File: src/rtl/rel_compare_unit.sv
// Multi-cycle relational comparator: GT/LT/EQ/NE/GE/LE, signed or unsigned,
// walking CHUNK bits per cycle from the MSB chunk and exiting on first difference.
module rel_compare_unit #(
  parameter int WIDTH = 32,
  parameter int CHUNK = 8
) (
  input  logic             clk,
  input  logic             rst,
  input  logic             in_valid,
  output logic             in_ready,
  input  logic [WIDTH-1:0] a,
  input  logic [WIDTH-1:0] b,
  input  logic [2:0]       op,
  input  logic             is_signed,
  output logic             out_valid,
  input  logic             out_ready,
  output logic             result,
  output logic             n,
  output logic             z,
  output logic             illegal
);

  localparam int NCHUNK = WIDTH / CHUNK;
  localparam int IW = (NCHUNK > 1) ? $clog2(NCHUNK) : 1;
  localparam logic [IW-1:0] TOP = IW'(NCHUNK - 1);

  typedef enum logic [1:0] {
    IDLE,
    CMP,
    DONE
  } state_t;

  state_t state;

  logic [WIDTH-1:0] a_q;
  logic [WIDTH-1:0] b_q;
  logic [2:0]       op_q;
  logic             sgn_q;
  logic [IW-1:0]    idx;
  logic             gt_q;
  logic             lt_q;
  logic             eq_q;

  logic [CHUNK-1:0] ca;
  logic [CHUNK-1:0] cb;
  logic             c_gt;
  logic             c_lt;
  logic             ill;
  logic             rel;

  // Signed order equals unsigned order once the sign bits are flipped.
  always_comb begin
    ca = a_q[int'(idx)*CHUNK +: CHUNK];
    cb = b_q[int'(idx)*CHUNK +: CHUNK];
    if (sgn_q && idx == TOP) begin
      ca[CHUNK-1] = ~ca[CHUNK-1];
      cb[CHUNK-1] = ~cb[CHUNK-1];
    end
    c_gt = ca > cb;
    c_lt = ca < cb;
  end

  always_comb begin
    rel = 1'b0;
    unique case (op_q)
      3'b000: rel = gt_q;
      3'b001: rel = lt_q;
      3'b010: rel = eq_q;
      3'b011: rel = !eq_q;
      3'b100: rel = gt_q | eq_q;
      3'b101: rel = lt_q | eq_q;
      default: rel = 1'b0;
    endcase
  end

  assign ill = op_q[2] & op_q[1];

  always_ff @(posedge clk) begin
    if (rst) begin
      state <= IDLE;
      idx   <= '0;
      gt_q  <= 1'b0;
      lt_q  <= 1'b0;
      eq_q  <= 1'b0;
      a_q   <= '0;
      b_q   <= '0;
      op_q  <= 3'b000;
      sgn_q <= 1'b0;
    end else begin
      unique case (state)
        IDLE: begin
          if (in_valid) begin
            a_q   <= a;
            b_q   <= b;
            op_q  <= op;
            sgn_q <= is_signed;
            idx   <= TOP;
            gt_q  <= 1'b0;
            lt_q  <= 1'b0;
            eq_q  <= 1'b0;
            state <= CMP;
          end
        end
        CMP: begin
          if (c_gt || c_lt || idx == '0) begin
            gt_q  <= c_gt;
            lt_q  <= c_lt;
            eq_q  <= !(c_gt || c_lt);
            state <= DONE;
          end else begin
            idx <= idx - 1'b1;
          end
        end
        DONE: begin
          if (out_ready) state <= IDLE;
        end
        default: state <= IDLE;
      endcase
    end
  end

  assign in_ready  = (state == IDLE);
  assign out_valid = (state == DONE);
  assign result    = out_valid && !ill && rel;
  assign illegal   = out_valid && ill;
  assign z         = !result;
  assign n         = 1'b0;

endmodule

File: config.mk
export PLATFORM = ihp-sg13g2
export DESIGN_NAME = rel_compare_unit
export DESIGN_NICKNAME = d
export VERILOG_FILES = /design/src/rtl/rel_compare_unit.sv
export SDC_FILE = /design/constraint.sdc
export NUM_CORES = 1
export LEC_CHECK = 0
export BUFFER_PORTS_ARGS = -buffer_cell sg13g2_buf_4
export CORE_MARGIN = 20
export CORE_UTILIZATION = 56
export DETAILED_ROUTE_END_ITERATION = 6
export PLACE_DENSITY = 0.82
export REMOVE_ABC_BUFFERS = 1
export SKIP_LAST_GASP = 1
export SLEW_MARGIN = 40
export SYNTH_ARGS = -nofsm -noshare
export SYNTH_HDL_FRONTEND = slang
export SYNTH_SLANG_ARGS = --single-unit
File: constraint.sdc
create_clock -name clk -period 2.51 [get_ports clk]
set_clock_uncertainty 0.2 [all_clocks]
set_input_delay 0.502 -clock clk [delete_from_list [all_inputs] [get_ports clk]]
set_output_delay 0.502 -clock clk [all_outputs]
set_load 0.02 [all_outputs]
==> run summary, run 1 <==
Initial DRC Count -> 111
Detailed Routing Iterations Pass 1 -> 4
Maximum operating frequency -> 470.9 MHz
Worst slew pin tran -> 0.3249 ns
Crit path required time -> 2.52 ns
Synthesized area -> 7085 um^2
Setup bufs post-CTS -> 0
Clock Latency Late Sink -> 0.33 ns
Sum of negative setup slack -> 0 ns
Final Critical Period -> 2.123 ns
Total of max-cap violations -> 0
Clk sink count -> 75
NumNets Final -> 671
Core box area -> 12310 um^2
Unique cell type count in the Yosys netlist -> 30
Vias -> 3273
First-pass GRT wire length -> 21.29 mm
Clock Path Buffers -> 2
H-tree depth -> 4
Syn avg cell area -> 16.91 um^2
I/O Pins -> 78
RSZ-0062 raised after global routing -> no
Grt Metal2 use -> 20.55%
Metal4 Usage GRT -> 0.09785%
Initial antenna violation count -> 0
# DRC -> 0
Yosys reg bits -> 75
Max IR drop VDD -> 3.436 mV
FILL cells -> 548
Max transition margin -> 87.04%
WS Path Type -> reg2reg
Largest net degree at the start of global routing -> 17
Synth Flop Type -> dfrbpq_1
Post-Synthesis Cells -> 419
GRT Util Overall -> 7.907%
Final Max Slew Viols -> 0
Post-CTS sizing -> 0
CTS tree -> done
Global placer's final weighted congestion -> 0.5296
Die width -> 152.5 um
Via density -> 5.437
Die Height -> 152.5 um
Final setup viols -> 0
Cts bufs inserted -> 17
Initial Utilization -> 57.54%
Top Usage Layer GRT -> Metal2
Static leakage -> 256.5 nW
Grt ovf -> 0
Root Buffer -> buf_4
Register area -> 3674 um^2
Final Cycle Share -> 84.60%
Area occupied by multi-input gates -> 3014 um^2
Number of antenna diodes -> 0
Vias in the first global route -> 3469
Critical-path cell list -> buf_2, buf_1, mux4_1, nand2b_1, nand3_1, nor4_2, nand4_1, and3_1, nor3_2
Status -> finished, violations left
Sequential-to-total area share from yosys stat -> 51.86%
Overall Power -> 2.924 mW
Max FO, Critical Path -> 8
Crit path DAT -> 2.13 ns
Power Density -> 320.8 nW/um^2
Share of cells above drive strength 1 -> 15.95%
# rows -> 29
Hold Path Class -> reg2reg
Wire per inst -> 21.99 um
Synthesis-to-finish area growth -> 28.66%
Hold-fix buffers, CTS -> 0
Die ar. -> 23250 um^2
Final hold violations -> 0
CP Capture Type -> register
Detailed Route WL -> 13.24 mm
HPWL after DPL -> 10.97 mm
GR Util Metal3 -> 12.04%
PortBufs -> 76
Failing checks -> fanout limit
Startpoint Class -> register
Post-route ant nets -> 0
Clk slew on worst S/H paths -> 0.03 ns
Tap Cells -> 0
Synthesis Warnings -> 1
Pins over their fanout limit -> 1
Worst path max stage delay -> 0.33 ns
Register-to-register setup slack -> 0.39 ns
Worst path slowest cell -> nand4_1
[registers in the layout (all words and copies together) (netlist names)]
signal	cells
idx	2
sgn_q	1
b_q	32
lt_q	1
op_q	3
gt_q	1
a_q	32
eq_q	1
state	2
[critical path: cells and delay by family, from the launching register on]
kind / cells / cell delay (ns)
and+or+nand+nor: 6 / 0.97
muxes: 1 / 0.20
buffers and inverters: 2 / 0.39
DFF: 1 / 0.24
[cell usage after synthesis (2+ instances only)]
cell      instances  area [um^2]
nand2_1         142         1031
dfrbpq_1         75         3674
a21oi_1          74        671.3
buf_1            24        174.2
mux4_1           15        571.5
nor2b_1          14        127.0
nand2b_1         12        108.9
inv_1            10        54.43
nor2_1            6        43.55
a22oi_1           5        54.24
o21ai_1           5        45.36
a221oi_1          4        58.06
buf_8             4        94.35
and3_1            3        38.10
nor3_1            3        27.22
or2_1             3        27.22
xor2_1            3        43.55
and2_1            2        18.14
nand3_1           2        18.14
nor4_1            2        21.77
or4_1             2        29.03
[metal layers]
layer | wire (um) | part of all wire, % | up-vias
Metal1 | - | - | 1772
Metal4 | 401 | 3.0 | 0
Metal2 | 7171 | 54 | 1427
Metal5 | 0 | 0 | -
Metal3 | 5662 | 43 | 74
[through the flow]
stage / util, % / setup WS, ns / cells / area, um^2 / hold slack [ns]
6_report: 74.03 / 0.3866 / 602 / 9116 / 0.1020
5_1_grt: 74.03 / 0.2329 / 602 / 9116 / 0.1073
4_1_cts: 74.03 / 0.3836 / 602 / 9116 / 0.1047
3_5_place_dp: 70.63 / 0.3879 / 580 / 8696 / 0.09256
3_3_place_gp: 70.63 / 0.4570 / 580 / 8696 / 0.08745
2_1_floorplan: - / 0.4056 / 463 / 7294 / 0.07074
[final cells by class]
| class | count | area share [%] |
|---|---|---|
| inverter | 10 | 0.5971 |
| clock inverter | 5 | 0.2986 |
| tie | 76 | 6.051 |
| timing repair buffer | 117 | 15.39 |
| multi-input combinational | 302 | 33.06 |
| sequential | 75 | 40.31 |
| clock buffer | 17 | 4.299 |
[where the power goes]
group | switching [mW] | total (mW) | internal (mW)
clock network | 0.307 | 0.793 | 0.486
logic | 0.175 | 0.372 | 0.197
registers | 0.0392 | 1.76 | 1.72
[cell families after synthesis]
logic type             synth area share, %
flip-flops                           51.86
other                               0.2049
AND/OR/NAND/NOR                      21.72
buffers and inverters                5.403
XOR/XNOR                            0.6146
multiplexers                         8.323
AO/OA/AOI/OAI                        11.88
[cells in the final DEF, fill, tap and decap left out, types with 3 or more instances in the layout]
| master | count |
|---|---|
| a21oi_1 | 74 |
| a221oi_1 | 4 |
| a22oi_1 | 5 |
| and3_1 | 3 |
| buf_1 | 40 |
| buf_4 | 77 |
| buf_8 | 16 |
| dfrbpq_1 | 75 |
| inv_1 | 15 |
| mux4_1 | 15 |
| nand2_1 | 142 |
| nand2b_1 | 12 |
| nor2_1 | 6 |
| nor2b_1 | 14 |
| nor3_1 | 3 |
| o21ai_1 | 5 |
| or2_1 | 3 |
| tiehi | 75 |
| xor2_1 | 3 |
[worst paths after layout]
| kind | from | end | cells past startpoint |
|---|---|---|---|
| max | idx[0] | idx[0] | 9 |
| min | a_q[21] | a_q[21] | 2 |
| max reg2reg | idx[0] | idx[0] | 9 |
| min reg2reg | a_q[21] | a_q[21] | 2 |
Note: power is estimated with default switching activity, not from simulation.
==> run 2: changes to the inputs <==
==> constraint.sdc (replaced) <==
create_clock -name clk -period 2 [get_ports clk]
set_clock_uncertainty 0.2 [all_clocks]
set_input_delay 0.4 -clock clk [delete_from_list [all_inputs] [get_ports clk]]
set_output_delay 0.4 -clock clk [all_outputs]
set_load 0.02 [all_outputs]
==> run summary, run 2 (synthesis results as in run 1) <==
# DRC -> 0
Worst path max stage delay -> 0.28 ns
RSZ-0062 raised after global routing -> no
Family with the most delay on the worst path -> buffers and inverters
Max IR drop VDD -> 4.144 mV
Die width -> 152.5 um
# rows -> 29
Hold Path Class -> in2reg
Startpoint Class -> register
Static leakage -> 247.3 nW
Commonest cells after routing, fill and taps aside -> nand2_1 (142), buf_4 (78), tiehi (75)
Post-route insts no fill -> 610
Clock Path Buffers -> 2
Number of antenna diodes -> 0
Synthesis-to-finish area growth -> 30.47%
H-tree depth -> 4
Crit path required time -> 2.01 ns
Power Density -> 400.2 nW/um^2
Min-delay src -> b[5]
First-pass GRT wire length -> 22.36 mm
Critical-path cell list -> buf_4, buf_1, mux4_1, xor2_1, nor4_2, nand4_1, buf_2, a21o_1, a21oi_1
Clk sink count -> 75
Vias in the first global route -> 3501
Vias -> 3267
Via density -> 5.356
Root Buffer -> buf_4
PortBufs -> 76
Largest net degree at the start of global routing -> 17
Overall Power -> 3.699 mW
Failing checks -> fanout limit
Initial Utilization -> 57.54%
I/O Pins -> 78
WS Path Type -> reg2reg
Worst path slowest cell -> mux4_1
Buf/Inv on CP -> 3
Initial antenna violation count -> 0
Max FO, Critical Path -> 7
Core box area -> 12310 um^2
Cts bufs inserted -> 17
Max transition margin -> 91.09%
CTS tree -> done
Final Critical Period -> 1.898 ns
Tap Cells -> 0
HPWL after DPL -> 11.35 mm
Crit path DAT -> 1.90 ns
Placed Cells incl. Taps -> 586
Sum of negative setup slack -> 0 ns
Final Cycle Share -> 94.88%
CP Capture Type -> register
FILL cells -> 555
Status -> finished, violations left
Clk slew on worst S/H paths -> 0.03 ns
Die Height -> 152.5 um
Detailed Route WL -> 13.70 mm
Crit path launch -> idx[1]
Largest regs -> a_q x32, b_q x32, op_q x3
Clock Latency Late Sink -> 0.33 ns
FF-to-FF Start -> idx[1]
Maximum operating frequency -> 527.0 MHz
Total of max-cap violations -> 0
Post-route ant nets -> 0
Die ar. -> 23250 um^2
GRT Util Overall -> 8.369%
Share of cells above drive strength 1 -> 16.89%
Final hold violations -> 0
Pins over their fanout limit -> 1
Wire per inst -> 22.46 um
Most common cell after layout, fill and taps aside -> nand2_1
Global placer's final weighted congestion -> 0.5279
Initial DRC Count -> 202
Final Max Slew Viols -> 0
Final setup viols -> 0
NumNets Final -> 679
Detailed Routing Iterations Pass 1 -> 4
Worst slew pin tran -> 0.2233 ns
Grt ovf -> 0
## run 2: final timing paths
path	endpoint	slack, ns	cells past startpoint
setup / recovery	lt_q	0.10	9
hold reg to reg	a_q[21]	0.10	2
setup reg to reg	lt_q	0.10	9
hold / removal	b_q[5]	0.04	3
## run 2: power by group
part           internal, mW  total, mW  switching [mW]
clock network         0.610       1.00           0.394
logic                 0.261      0.491           0.230
registers              2.16       2.20          0.0455
total                  3.03       3.70           0.670
## run 2: layout make-up
| cell class | instances | area (um^2) | area share [%] |
|---|---|---|---|
| Tie cell | 76 | 551.6 | 5.967 |
| Sequential cell | 75 | 3676 | 39.76 |
| Clock buffer | 17 | 391.9 | 4.239 |
| Inverter | 10 | 54.43 | 0.5888 |
| Multi-Input combinational cell | 302 | 3014 | 32.60 |
| Clock inverter | 5 | 27.22 | 0.2944 |
| Timing Repair Buffer | 125 | 1530 | 16.55 |
## run 2: what timing repair did
| item | in CTS | in global routing |
|---|---|---|
| hold buffers | 0 | 1 |
| endpoints found under the hold margin | 0 | 2 |
| setup buffers | 0 | 1 |
| setup endpoints to repair | 0 | 3 |
| gates resized for setup | 0 | 2 |
## run 2: layer usage
metal	share of wire (%)	wire (um)	vias to the layer above	GRT usage (%)
Metal5	0	0	-	0
Metal4	3.4	465	0	0.1370
Metal3	41	5662	83	12.38
Metal2	55	7572	1394	22.19
Metal1	-	-	1790	-
## run 2: stage by stage
step                hold slack (ns)  worst slack, ns  instance area [um^2]  util (%)
floorplan                   0.07074          -0.1044                  7294         -
detailed placement          0.09080          0.09449                  8798     71.46
global placement            0.08794           0.1544                  8798     71.46
finish                      0.03565           0.1024                  9244     75.08
CTS                        0.006969          0.07362                  9217     74.86
global route                0.01234         0.002751                  9244     75.08
## run 2: worst min-delay path, stage by stage
cell and delay [ns]:
buf_4 0.06, nand2_1 0.03, a21oi_1 0.05
